===== config.mk =====
export PLATFORM = asap7
export DESIGN_NAME = dh_modexp_sequencer_flat
export DESIGN_NICKNAME = d
export VERILOG_FILES = /design/src/rtl/dh_modexp_sequencer_if.sv /design/src/rtl/dh_modexp_sequencer.sv /design/src/flat_wrapper.sv
export SDC_FILE = /design/constraint.sdc
export NUM_CORES = 1
export LEC_CHECK = 0
export ABC_AREA = 1
export BUFFER_PORTS_ARGS = -buffer_cell BUFx2_ASAP7_75t_R
export CELL_PAD_IN_SITES_DETAIL_PLACEMENT = 0
export CELL_PAD_IN_SITES_GLOBAL_PLACEMENT = 1
export CORE_MARGIN = 1.5
export CORE_UTILIZATION = 35
export CORNER = TC
export DETAILED_ROUTE_END_ITERATION = 10
export GPL_TIMING_DRIVEN = 0
export HOLD_SLACK_MARGIN = 10.0
export PLACE_DENSITY_LB_ADDON = 0.1
export SLEW_MARGIN = 20
export SYNTH_ARGS = -nofsm -noshare
export SYNTH_HDL_FRONTEND = slang
export SYNTH_SLANG_ARGS = --single-unit

===== constraint.sdc =====
# times in ps, capacitances in fF
create_clock -name clk -period 285 [get_ports clk]
set_clock_uncertainty 20 [all_clocks]
set_input_delay 28.5 -clock clk [delete_from_list [all_inputs] [get_ports clk]]
set_output_delay 28.5 -clock clk [all_outputs]
set_load 1 [all_outputs]

===== src/rtl/dh_modexp_sequencer_if.sv =====
// Signal bundle joining a DH key-exchange requester, the modexp sequencer and a shared modular multiplier.
// slave is the sequencer's view; master is the combined requester + multiplier view.
interface dh_modexp_sequencer_if #(
    parameter int WIDTH = 16
);
    logic             start;
    logic [WIDTH-1:0] base;
    logic [WIDTH-1:0] exponent;
    logic [WIDTH-1:0] modulus;
    logic             mul_start;
    logic [WIDTH-1:0] mul_a;
    logic [WIDTH-1:0] mul_b;
    logic [WIDTH-1:0] mul_mod;
    logic             mul_done;
    logic [WIDTH-1:0] mul_result;
    logic             busy;
    logic             done;
    logic [WIDTH-1:0] result;
    logic             err;

    modport slave (
        input  start, base, exponent, modulus, mul_done, mul_result,
        output mul_start, mul_a, mul_b, mul_mod, busy, done, result, err
    );

    modport master (
        output start, base, exponent, modulus, mul_done, mul_result,
        input  mul_start, mul_a, mul_b, mul_mod, busy, done, result, err
    );
endinterface


===== src/rtl/dh_modexp_sequencer.sv =====
// Left-to-right square-and-multiply base^exponent mod modulus over a shared multiplier.
// Latency WIDTH*(L+2) + popcount(exponent)*(L+1) + 1 cycles for multiplier latency L.
// No backpressure: start is ignored while busy; DH_SEQ_TIMEOUT_EN bounds each multiplier wait.
module dh_modexp_sequencer #(
    parameter int WIDTH   = 16,
    parameter int TIMEOUT = 1023
) (
    input  logic                  clk,
    input  logic                  rst,
    dh_modexp_sequencer_if.slave  bus
);
    localparam int IW = $clog2(WIDTH);

    typedef enum logic [2:0] {
        IDLE, SQ_REQ, SQ_WAIT, MUL_REQ, MUL_WAIT, NEXT, DONE
    } state_t;

    state_t           state;
    state_t           state_nxt;
    logic [WIDTH-1:0] acc;
    logic [WIDTH-1:0] base_q;
    logic [WIDTH-1:0] exp_q;
    logic [WIDTH-1:0] mod_q;
    logic [WIDTH-1:0] res_q;
    logic [IW-1:0]    idx;
    logic             accept;
    logic             wait_st;
    logic             timeout_hit;
    logic             mul_start_c;
    logic [WIDTH-1:0] mul_a_c;
    logic [WIDTH-1:0] mul_b_c;

    assign accept  = (state == IDLE) && bus.start;
    assign wait_st = (state == SQ_WAIT) || (state == MUL_WAIT);

`ifdef DH_SEQ_TIMEOUT_EN
    localparam int CW = $clog2(TIMEOUT + 1);
    logic [CW-1:0] wait_cnt;
    logic          err_q;

    // Counter sits at zero outside the wait states, so it restarts on every wait entry.
    always_ff @(posedge clk or negedge rst) begin
        if (!rst) begin
            wait_cnt <= '0;
        end else if (!wait_st) begin
            wait_cnt <= '0;
        end else begin
            wait_cnt <= wait_cnt + CW'(1);
        end
    end

    assign timeout_hit = wait_st && !bus.mul_done && (wait_cnt == CW'(TIMEOUT - 1));

    always_ff @(posedge clk or negedge rst) begin
        if (!rst) begin
            err_q <= 1'b0;
        end else if (accept) begin
            err_q <= 1'b0;
        end else if (timeout_hit) begin
            err_q <= 1'b1;
        end
    end

    assign bus.err = err_q;
`else
    assign timeout_hit = 1'b0;
    assign bus.err     = 1'b0;
`endif

    always_ff @(posedge clk or negedge rst) begin
        if (!rst) begin
            state <= IDLE;
        end else begin
            state <= state_nxt;
        end
    end

    always_comb begin
        state_nxt = state;
        unique case (state)
            IDLE:     if (bus.start) state_nxt = SQ_REQ;
            SQ_REQ:   state_nxt = SQ_WAIT;
            SQ_WAIT: begin
                if (bus.mul_done)     state_nxt = exp_q[idx] ? MUL_REQ : NEXT;
                else if (timeout_hit) state_nxt = DONE;
            end
            MUL_REQ:  state_nxt = MUL_WAIT;
            MUL_WAIT: begin
                if (bus.mul_done)     state_nxt = NEXT;
                else if (timeout_hit) state_nxt = DONE;
            end
            NEXT:     state_nxt = (idx == '0) ? DONE : SQ_REQ;
            DONE:     state_nxt = IDLE;
            default:  state_nxt = IDLE;
        endcase
    end

    always_comb begin
        mul_start_c = 1'b0;
        mul_a_c     = '0;
        mul_b_c     = '0;
        case (state)
            SQ_REQ: begin
                mul_start_c = 1'b1;
                mul_a_c     = acc;
                mul_b_c     = acc;
            end
            MUL_REQ: begin
                mul_start_c = 1'b1;
                mul_a_c     = acc;
                mul_b_c     = base_q;
            end
            default: ;
        endcase
    end

    assign bus.mul_start = mul_start_c;
    assign bus.mul_a     = mul_a_c;
    assign bus.mul_b     = mul_b_c;
    assign bus.mul_mod   = mod_q;
    assign bus.busy      = (state != IDLE);
    assign bus.done      = (state == DONE);
    assign bus.result    = res_q;

    // mul_done only lands in acc from a wait state, so stray pulses elsewhere are dropped.
    always_ff @(posedge clk or negedge rst) begin
        if (!rst) begin
            acc    <= '0;
            base_q <= '0;
            exp_q  <= '0;
            mod_q  <= '0;
            res_q  <= '0;
            idx    <= '0;
        end else begin
            if (accept) begin
                base_q <= bus.base;
                exp_q  <= bus.exponent;
                mod_q  <= bus.modulus;
                acc    <= {{(WIDTH-1){1'b0}}, (bus.modulus != WIDTH'(1))};
                idx    <= IW'(WIDTH - 1);
            end
            if (wait_st && bus.mul_done) begin
                acc <= bus.mul_result;
            end
            if ((state == NEXT) && (idx != '0)) begin
                idx <= idx - IW'(1);
            end
            if (state_nxt == DONE) begin
                res_q <= timeout_hit ? '0 : acc;
            end
        end
    end
endmodule


===== src/flat_wrapper.sv =====
// flat-port wrapper written by rule: the top's interface ports become plain ports
module dh_modexp_sequencer_flat 
#(
    parameter int WIDTH   = 16,
    parameter int TIMEOUT = 1023
)
  (clk, rst, bus_start, bus_base, bus_exponent, bus_modulus, bus_mul_done, bus_mul_result, bus_mul_start, bus_mul_a, bus_mul_b, bus_mul_mod, bus_busy, bus_done, bus_result, bus_err);
  dh_modexp_sequencer_if #(.WIDTH(WIDTH)) bus_i ();
  input  logic clk;
  input  logic rst;
  input wire logic [$bits(bus_i.start)-1:0] bus_start;
  input wire logic [$bits(bus_i.base)-1:0] bus_base;
  input wire logic [$bits(bus_i.exponent)-1:0] bus_exponent;
  input wire logic [$bits(bus_i.modulus)-1:0] bus_modulus;
  input wire logic [$bits(bus_i.mul_done)-1:0] bus_mul_done;
  input wire logic [$bits(bus_i.mul_result)-1:0] bus_mul_result;
  output wire logic [$bits(bus_i.mul_start)-1:0] bus_mul_start;
  output wire logic [$bits(bus_i.mul_a)-1:0] bus_mul_a;
  output wire logic [$bits(bus_i.mul_b)-1:0] bus_mul_b;
  output wire logic [$bits(bus_i.mul_mod)-1:0] bus_mul_mod;
  output wire logic [$bits(bus_i.busy)-1:0] bus_busy;
  output wire logic [$bits(bus_i.done)-1:0] bus_done;
  output wire logic [$bits(bus_i.result)-1:0] bus_result;
  output wire logic [$bits(bus_i.err)-1:0] bus_err;
  assign bus_i.start = bus_start;
  assign bus_i.base = bus_base;
  assign bus_i.exponent = bus_exponent;
  assign bus_i.modulus = bus_modulus;
  assign bus_i.mul_done = bus_mul_done;
  assign bus_i.mul_result = bus_mul_result;
  assign bus_mul_start = bus_i.mul_start;
  assign bus_mul_a = bus_i.mul_a;
  assign bus_mul_b = bus_i.mul_b;
  assign bus_mul_mod = bus_i.mul_mod;
  assign bus_busy = bus_i.busy;
  assign bus_done = bus_i.done;
  assign bus_result = bus_i.result;
  assign bus_err = bus_i.err;
  dh_modexp_sequencer #(.WIDTH(WIDTH), .TIMEOUT(TIMEOUT)) u_core (.clk(clk), .rst(rst), .bus(bus_i));
endmodule

==> flow_summary_export.csv, run 1 <==
group,metric,value,unit
die,dieWidth,16.6,um
detailed_routing,vias_per_cell,5.76,
die,rows,49,
logic_synthesis,synth_area,64.9,um^2
global_routing,grt_pass1_vias,5510,
status,outcome,"complete, but fails checks",
die,start_util,0.362,
power_and_ir_drop,ir_worst_vdd,0.00438,V
setup_path,crit_type,"reg2out",
clock_tree,clkLatencyLatePin,64,ps
setup_path,startpoint,"u_core.state[2]",
placement,io_buffers,134,
setup_path,r2r_start,"u_core.state[2]",
logic_synthesis,synth_xor_area_frac,0,
detailed_routing,postRouteAntennaNets,0,
timing,max_freq,3220,MHz
power_and_ir_drop,p_sw_frac,0.378,
clock_tree,htreeDepth,3,
die,pin_count,136,
setup_path,cpLargestDelayFamily,"flip-flops",
logic_synthesis,synth_comb_area_leader,"compound AO/OA/AOI/OAI gates",
detailed_routing,dr_wl_m3,893,um
cells_and_area,fin_util,0.583,
clock_tree,numCtsBuffers,9,
detailed_routing,first_pass_iters,3,
setup_path,crit_required,237,ps
power_and_ir_drop,cellLeakagePower,0.0842,uW
logic_synthesis,synth_fa_ha_area_frac,0,
timing,maxSlewHeadroom,0.630,
setup_path,cp_cell_sequence,"BUFx6f -> AND3x4 -> BUFx6f -> AO22x2 -> BUFx3",
timing,hold_viol,0,
cells_and_area,layout.nets,1003,
cells_and_area,drive_gt1_frac,0.498,
placement,placed_area,82.0,um^2
logic_synthesis,syn-mean-instance-area,0.142,um^2
cells_and_area,fin_area,105,um^2
setup_path,crit_fanout,7,
detailed_routing,dr_wl_m4,157,um
timing,setup_viol,47,
logic_synthesis,ys.warnings.count,1,
flow_run,drv_cap,0,
setup_path,critPathMaxStageDelay,69,ps
power_and_ir_drop,p_seq_frac,0.322,
setup_path,critPathSlowestCell,"DFFASRHQNx1",
setup_path,cp-end-kind,"primary output",
timing,drv_slew,0,
setup_path,timing.critical_path.buf_inv,3,
logic_synthesis,synth_seq_cells,87,
die,die-area,276,um^2
global_routing,grt_pass1_wl,2.75,mm
die,core-area,179,um^2
worst_hold_path,hold_class,"in2reg",
clock_tree,cts.sinks,87,
cells_and_area,areaGrowthSynthToFinish,61.2,%
logic_synthesis,yosysUniqueCellTypes,30,
logic_synthesis,synth-compound-area-share,0.205,
logic_synthesis,synth_cells,456,
setup_path,crit_path_start_kind,"register",
detailed_routing,drt_iter0_drc,78,
setup_path,critical_path_arrival,262,ps
global_routing,grt_usage,0.0763,
timing,setup-tns-final,-508,ps
detailed_routing,routed_wl,1.83,mm
global_routing,grt_max_degree,33,
power_and_ir_drop,clockPowerShare,0.131,
power_and_ir_drop,p_switching,666,uW
timing,post-route-worst-setup-slack,-25.4,ps
detailed_routing,drc_errors,0,
clock_tree,root_buffer,"BUFx4",
timing,rsz0062_at_grt,"yes",
timing,tightest_slew,118,ps
logic_synthesis,ys_async_sr_fraction,1.00,
die,die_y,16.6,um
cells_and_area,antenna_cells,0,
global_routing,gr-total-overflow,0,
power_and_ir_drop,power.internal,1100,uW
timing,fin_crit,310,ps
timing,whs,12.9,ps
placement,dp_slack,-13.3,ps
detailed_routing,num_vias,5974,
logic_synthesis,yosys.area_share.simple,0.185,
timing,fin_crit_sh,1.09,
clock_tree,cts_tree,"built",
setup_path,cp_common_cell,"BUFx6f",
logic_synthesis,yosysSeqAreaShare,0.508,
detailed_routing,wl_per_cell,1.77,um
status,violations,"negative setup slack",
worst_hold_path,hold_start,"bus_modulus[9]",
power_and_ir_drop,power_density,16900,nW/um^2
placement,place_congestion,0.560,
placement,dp_hpwl,1.28,mm
clock_tree,path_clk_slew,25,ps
logic_synthesis,synthFlopType,"DFFASRHQNx1",
power_and_ir_drop,combinationalPowerShare,0.548,
clock_tree,clock_path_buffers,2,
detailed_routing,wl_m2,720,um
-- repair_timing --
action,4_1_cts,5_1_grt
setup buffers,18,6
gates cloned,2,3
endpoints found under the setup margin,60,100
pin swaps,13,14
hold endpoints to repair,153,48
resized for setup,65,32
hold buffers,164,60
-- worst register-to-register path: cells and delay by family, from the launching register on --
family                 cells  stage delay, ps
buffers and inverters      4              97
AO/OA/AOI/OAI              2              48
flip-flops                 1              69
AND/OR/NAND/NOR            2              47
-- cell usage in the layout (no fill, tap or decap), types with 4 or more instances in the layout --
cell type / count
NAND2x1: 16
AOI21x1: 10
TIEHIx1: 87
BUFx6f: 20
NOR2x1: 41
AO22x1: 12
AO22x2: 19
DFFASRHQNx1: 87
INVx1: 74
AND3x1: 55
NAND2x2: 4
AO21x1: 67
BUFx3: 44
BUFx4f: 6
INVx2: 4
INVx3: 5
OAI21x1: 13
BUFx4: 9
BUFx2: 335
-- worst paths after layout --
check / cells after the start / endpoint / slack (ps)
max in group asynchronous: 6 / u_core.base_q[0] / 137
min: 5 / u_core.bus.mul_mod[9] / 13
min in group asynchronous: 6 / u_core.base_q[7] / 20
min reg2reg: 2 / u_core.bus.mul_mod[7] / 48
max reg2reg: 8 / u_core.acc[10] / -12
max: 5 / bus_mul_b[5] / -25
-- cell usage after synthesis (4+ instances only) --
| master | count | share of area |
|---|---|---|
| INVx2 | 4 | 0.0036 |
| OAI21x1 | 13 | 0.023 |
| NOR2x1 | 40 | 0.054 |
| AND3x1 | 58 | 0.078 |
| BUFx6f | 7 | 0.016 |
| AO21x1 | 67 | 0.090 |
| DFFASRHQNx1 | 87 | 0.51 |
| AO22x1 | 22 | 0.044 |
| AO22x2 | 9 | 0.020 |
| BUFx2 | 17 | 0.019 |
| AOI21x1 | 10 | 0.018 |
| NAND2x1 | 17 | 0.023 |
| INVx1 | 76 | 0.051 |
-- final cells by class --
type | count | area, um^2
plain buffers | 26 | 3.48
clock buffers | 13 | 1.65
clock inverters | 2 | 0.146
fillers | 992 | 74.7
inverters | 82 | 3.79
multi-input cells | 257 | 26.0
flip-flops and latches | 87 | 33.0
well taps | 98 | 2.86
tie cells | 88 | 3.85
repair buffers | 384 | 29.8
-- sequential cells by signal, indices dropped and copies added, names as in the netlist --
| register | count |
|---|---|
| u_core.idx | 4 |
| u_core.bus.result | 16 |
| u_core.exp_q | 16 |
| u_core.bus.mul_mod | 16 |
| u_core.acc | 16 |
| u_core.base_q | 16 |
| u_core.state | 3 |
-- metal layers --
layer,part of all wire,GRT usage
M3,0.49,0.153
M6,0,0
M5,0.033,0.0213
M2,0.39,0.170
M7,0,0
M4,0.086,0.0280
-- cells by family after synthesis --
group	count (synthesis)
AND/OR/NAND/NOR	130
AO/OA/AOI/OAI	126
buffers and inverters	111
flip-flops	87
other	2
-- through the flow --
stage | total power (uW) | instances
after detailed placement | 1340 | 776
after global routing | 1840 | 1037
after CTS | 1730 | 974
after global placement | 1340 | 774
final | 1760 | 1037
after floorplan | 1160 | 542
-- power groups by stage --
stage	sequential, uW	combinational (uW)	clock (uW)
2_1_floorplan	573	584	0
6_report	567	965	231
4_1_cts	567	930	234
5_1_grt	574	1020	245
3_3_place_gp	581	754	0
3_5_place_dp	581	762	0
Power figures use the tool's default switching activity.
==> run 2: changes to the inputs <==
ABC_AREA = 0   (was 1)
REMOVE_ABC_BUFFERS = 1   (was not set)
==> run 2 against run 1 <==
Compared with the run above: the flow still finishes with violations (negative setup slack); total power up 4.4%; clock-buffer cell count up 1; maximum frequency up 5.4%; core utilization down 0.27 points; register-to-register slack better by 11 ps; area after synthesis down 2.1%; final cell count down 1.1%; synthesized cell count down 3.5%; wire length up 5.2%; critical path depth unchanged; first-iteration DRC count up 13%; critical path type unchanged; largest cell class is now sequential cells; largest power group unchanged.
==> flow_summary_export.csv, run 2 <==
group,metric,value,unit
setup_path,crit_path_start_kind,"register",
power_and_ir_drop,total_power,1840,uW
status,violations,"negative setup slack",
die,die_y,16.5,um
clock_tree,numCtsBuffers,9,
timing,maxSlewHeadroom,0.614,
timing,post-route-worst-setup-slack,-9.56,ps
cells_and_area,layout.nets,991,
setup_path,cp-end-kind,"primary output",
placement,place_congestion,0.553,
logic_synthesis,synth_cells,440,
setup_path,r2r.worst_path.cells,6,
power_and_ir_drop,power_density,17800,nW/um^2
status,outcome,"complete, but fails checks",
logic_synthesis,ys_async_sr_fraction,1.00,
global_routing,grt_pass1_wl,2.76,mm
detailed_routing,drt_iter0_drc,88,
logic_synthesis,netlist_top_cells_count,"87 x DFFASRHQNx1, 59 x INVx1, 51 x AO21x1",
cells_and_area,fillers,1066,
cells_and_area,fin_util,0.581,
timing,max_freq,3390,MHz
global_routing,grt_pass1_vias,5548,
cells_and_area,mostFrequentLayoutCells,"335 x BUFx2, 87 x DFFASRHQNx1, 87 x TIEHIx1, 59 x BUFx3, 57 x INVx1",
timing,fin_crit,295,ps
logic_synthesis,synthFlopType,"DFFASRHQNx1",
setup_path,crit_required,237,ps
flow_run,drv_cap,0,
placement,io_buffers,134,
logic_synthesis,synth.area.top_cells,"DFFASRHQNx1 52%, AO21x1 7.0%, AND3x1 4.7%",
power_and_ir_drop,cellLeakagePower,0.0845,uW
detailed_routing,wl_per_cell,1.88,um
cells_and_area,stdcell_count,1026,
clock_tree,path_clk_slew,26,ps
setup_path,critical_path_arrival,246,ps
clock_tree,clkLatencyLatePin,65,ps
detailed_routing,routed_wl,1.93,mm
logic_synthesis,yosysSeqAreaShare,0.519,
timing,hold_viol,0,
logic_synthesis,yosys.area.top_type,"DFFASRHQNx1",
worst_hold_path,hold_class,"in2reg",
logic_synthesis,syn-mean-instance-area,0.144,um^2
global_routing,grt_usage,0.0823,
global_routing,grt_max_degree,37,
global_routing,gr-total-overflow,0,
logic_synthesis,yosysTopAreaCellShare,0.519,
logic_synthesis,synth_area,63.5,um^2
setup_path,crit_type,"reg2out",
timing,tightest_slew,124,ps
timing,setup_viol,18,
clock_tree,cts_tree,"built",
worst_hold_path,whs_path_depth,5,
cells_and_area,antenna_cells,0,
clock_tree,htreeDepth,3,
timing,drv_slew,0,
die,rows,49,
logic_synthesis,yosysMostFrequentCell,"DFFASRHQNx1",
power_and_ir_drop,ir_worst_vdd,0.00471,V
die,core-area,178,um^2
clock_tree,clock_path_buffers,2,
detailed_routing,drc_errors,0,
die,dieWidth,16.5,um
detailed_routing,num_vias,5968,
placement,dp_cells,729,
logic_synthesis,synth_seq_cells,87,
logic_synthesis,ys.warnings.count,1,
die,die-area,271,um^2
cells_and_area,drive_gt1_frac,0.557,
die,start_util,0.357,
cells_and_area,layout_commonest_cell,"BUFx2",
detailed_routing,first_pass_iters,4,
timing,fin_crit_sh,1.03,
timing,rsz0062_at_grt,"yes",
placement,dp_hpwl,1.12,mm
detailed_routing,vias_per_cell,5.82,
clock_tree,cts.sinks,87,
detailed_routing,postRouteAntennaNets,0,
logic_synthesis,yosysUniqueCellTypes,35,
setup_path,crit_fanout,9,
timing,whs,13.5,ps
clock_tree,root_buffer,"BUFx4",
timing,setup-tns-final,-146,ps
cells_and_area,areaGrowthSynthToFinish,62.6,%
die,pin_count,136,
[run 2: through the flow]
step,setup slack [ps],instance area (um^2)
after floorplan,-129,64.7
after global placement,-198,77.3
after detailed placement,-198,77.9
after CTS,-9.45,96.5
after global routing,-18.5,103
final,-9.56,103
[run 2: path summary, 6_finish.rpt]
| path | from | end | slack, ps |
|---|---|---|---|
| worst max register to register | u_core.state[1] | u_core.bus.result[7] | -0.3 |
| worst max-delay path | u_core.state[1] | bus_mul_b[2] | -10 |
| min in group asynchronous | rst | u_core.base_q[12] | 18 |
| worst min-delay path | bus_mul_result[9] | u_core.acc[9] | 13 |
| max in group asynchronous | rst | u_core.bus.mul_mod[12] | 184 |
| worst min register to register | u_core.bus.mul_mod[6] | u_core.bus.mul_mod[6] | 50 |
[run 2: cell families after synthesis]
group / Yosys count / share of synthesized area
AOI/OAI and AO/OA: 117 / 0.193
buffers and inverters: 92 / 0.0836
xor gates and xnor gates: 1 / 0.00253
DFF: 87 / 0.519
other: 2 / 0.00138
and+or+nand+nor: 141 / 0.200
[run 2: repair_timing]
action	CTS	global route
hold buffers	160	73
setup buffers	30	7
endpoints found under the setup margin	122	77
endpoints found under the hold margin	154	49
pin swaps	7	5
cloned	9	2
resized for setup	45	27
[run 2: metal layers]
metal  GRT usage  vias up  routed length (um)
M7             0        -                   0
M6             0        0                   0
M5        0.0305        0                  94
M4        0.0198       95                 134
M3         0.168      313                 937
M2         0.183     3216                 760
M1             -     2344                   -
[run 2: final cells by class]
| type | count | area (um^2) | area share |
|---|---|---|---|
| flip-flops and latches | 87 | 33.0 | 0.319 |
| repair buffers | 409 | 32.5 | 0.314 |
| multi-input cells | 265 | 26.3 | 0.255 |
| tie cells | 88 | 3.85 | 0.0373 |
| well taps | 98 | 2.86 | 0.0277 |
| inverters | 61 | 2.84 | 0.0275 |
| clock buffers | 14 | 1.59 | 0.0154 |
| repair inverters | 2 | 0.233 | 0.00226 |
| clock inverters | 2 | 0.160 | 0.00155 |
[run 2: worst max-delay path: stages (launching register included)]
cell and delay [ps]:
DFFASRHQNx1 63, BUFx6f 30, INVx8 16, NAND2x1 9, OA211x2 38, BUFx3 20
[run 2: report_power, final]
| part | leakage [uW] | total, uW | internal [uW] | switching [uW] |
|---|---|---|---|---|
| Sequential | 0.0143 | 595 | 517 | 77.5 |
| Clock | 0.00211 | 225 | 102 | 123 |
| Combinational | 0.0681 | 1020 | 547 | 473 |
==> run 3: changes to the inputs <==
BUFFER_PORTS_ARGS = -buffer_cell BUFx4_ASAP7_75t_R   (was -buffer_cell BUFx2_ASAP7_75t_R)
==> run 3 against run 2 <==
Compared with the run above: the run still ends with negative setup slack unresolved; core utilization increased by 1.8 points; critical path depth unchanged; final area increased by 3.1%; register-to-register slack got worse by 11 ps; worst hold slack improved by 4.1 ps; flip-flop and latch count unchanged; global-route usage about the same; total power increased by 4.3%; clock power decreased by 9.8%; maximum frequency decreased by 3.3%; via count increased by 2.8%; critical endpoint is now bus_mul_a[11]; largest cell class is now buffers; highest routed layer unchanged.
==> flow_summary_export.csv, run 3 (synthesis gave the netlist of run 2 again) <==
group,metric,value,unit
detailed_routing,num_vias,6135,
placement,dp_slack,-199,ps
clock_tree,clkLatencyLatePin,65,ps
cells_and_area,fin_area,107,um^2
detailed_routing,routed_wl,1.93,mm
timing,setup_viol,51,
setup_path,cp-end-kind,"primary output",
worst_hold_path,hold_class,"in2async",
setup_path,startpoint,"u_core.state[0]",
timing,whs,17.6,ps
timing,tightest_slew,164,ps
setup_path,r2r_end,"u_core.acc[4]",
die,die-area,271,um^2
placement,place_congestion,0.547,
placement,dp_hpwl,1.09,mm
cells_and_area,ff_latch_area,33.0,um^2
timing,fin_crit,305,ps
clock_tree,cts_tree,"built",
setup_path,r2r_start,"u_core.state[1]",
die,dieWidth,16.5,um
status,outcome,"complete, but fails checks",
cells_and_area,drive_gt1_frac,0.558,
global_routing,grt_max_degree,87,
global_routing,grt_usage,0.0821,
timing,post-route-worst-setup-slack,-19.8,ps
die,rows,49,
detailed_routing,postRouteAntennaNets,0,
setup_path,crit_path_start_kind,"register",
detailed_routing,drc_errors,0,
detailed_routing,vias_per_cell,6.14,
die,core-area,178,um^2
detailed_routing,drt_iter0_drc,172,
timing,maxSlewHeadroom,0.486,
die,die_y,16.5,um
clock_tree,numCtsBuffers,9,
cells_and_area,layout_commonest_cell,"BUFx2",
global_routing,gr-total-overflow,0,
clock_tree,htreeDepth,3,
placement,placed_area,81.2,um^2
setup_path,crit_required,237,ps
power_and_ir_drop,ir_worst_vdd,0.00461,V
die,start_util,0.357,
clock_tree,clock_path_buffers,2,
timing,fin_crit_sh,1.07,
clock_tree,root_buffer,"BUFx4",
global_routing,grt_pass1_wl,2.76,mm
die,pin_count,136,
setup_path,crit_fanout,6,
cells_and_area,antenna_cells,0,
timing,hold_viol,0,
global_routing,grt_pass1_vias,5371,
power_and_ir_drop,cellLeakagePower,0.0940,uW
power_and_ir_drop,power_density,18000,nW/um^2
setup_path,critical_path_arrival,256,ps
clock_tree,path_clk_slew,27,ps
placement,io_buffers,134,
power_and_ir_drop,total_power,1920,uW
clock_tree,cts.sinks,87,
cells_and_area,layout.nets,966,
timing,max_freq,3280,MHz
timing,drv_slew,0,
cells_and_area,mostFrequentLayoutCells,"201 x BUFx2, 111 x BUFx4, 87 x DFFASRHQNx1, 87 x TIEHIx1, 56 x INVx1",
status,violations,"negative setup slack",
detailed_routing,first_pass_iters,4,
cells_and_area,fillers,990,
timing,rsz0062_at_grt,"yes",
flow_run,drv_cap,0,
cells_and_area,multi_input_area,27.3,um^2
setup_path,reg2reg_slack,-11,ps
cells_and_area,areaGrowthSynthToFinish,67.8,%
setup_path,crit_type,"reg2out",
detailed_routing,wl_per_cell,1.93,um
setup_path,r2r.worst_path.cells,8,
run 3: what timing repair did:
item,4_1_cts,5_1_grt
setup endpoints to repair,122,86
pin swaps,20,31
hold endpoints to repair,152,53
hold buffers,156,44
setup buffers,26,18
cloned,7,8
run 3: report_power, final:
group | internal [uW] | switching, uW | leakage, uW
Clock | 80.1 | 123 | 0.00171
Combinational | 625 | 494 | 0.0780
Sequential | 517 | 79.1 | 0.0143
run 3: through the flow:
stage | TNS (ps) | cells | util
3_3_place_gp | -12548 | 727 | 0.456
4_1_cts | -739 | 931 | 0.560
3_5_place_dp | -12711 | 727 | 0.456
2_1_floorplan | -6616 | 495 | -
5_1_grt | -1063 | 1000 | 0.599
6_report | -603 | 1000 | 0.599
run 3: how the worst max path moves through the flow:
| stage | slack, ps | endpoint | cells after the start |
|---|---|---|---|
| 2_1_floorplan | -129 | u_core.acc[0] | 5 |
| 3_3_place_gp | -200 | u_core.acc[0] | 5 |
| 3_5_place_dp | -199 | u_core.acc[0] | 5 |
| 4_1_cts | -20 | bus_mul_b[2] | 4 |
| 5_1_grt | -29 | bus_mul_a[8] | 5 |
| 6_report | -20 | bus_mul_a[11] | 5 |
run 3: per-layer routing:
layer	vias to the layer above	share of wire	wire, um	GRT usage
M1	2297	-	-	-
M2	3368	0.39	762	0.186
M3	366	0.48	917	0.163
M4	104	0.077	148	0.0204
M5	0	0.052	101	0.0322
M6	0	0	0	0
M7	-	0	0	0
run 3: critical path: stages, from the launching register on:
cell and delay (ps):
DFFASRHQNx1 76, INVx3 26, BUFx6f 23, BUFx12f 16, AND3x1 26, BUFx4f 19
run 3: area by class of cell:
class                   instances  area share
repair buffers                381       0.329
flip-flops and latches         87       0.310
multi-input cells             268       0.256
tie cells                      88      0.0361
inverters                      61      0.0270
well taps                      98      0.0268
clock buffers                  12      0.0116
clock inverters                 3     0.00219
repair inverters                2     0.00164
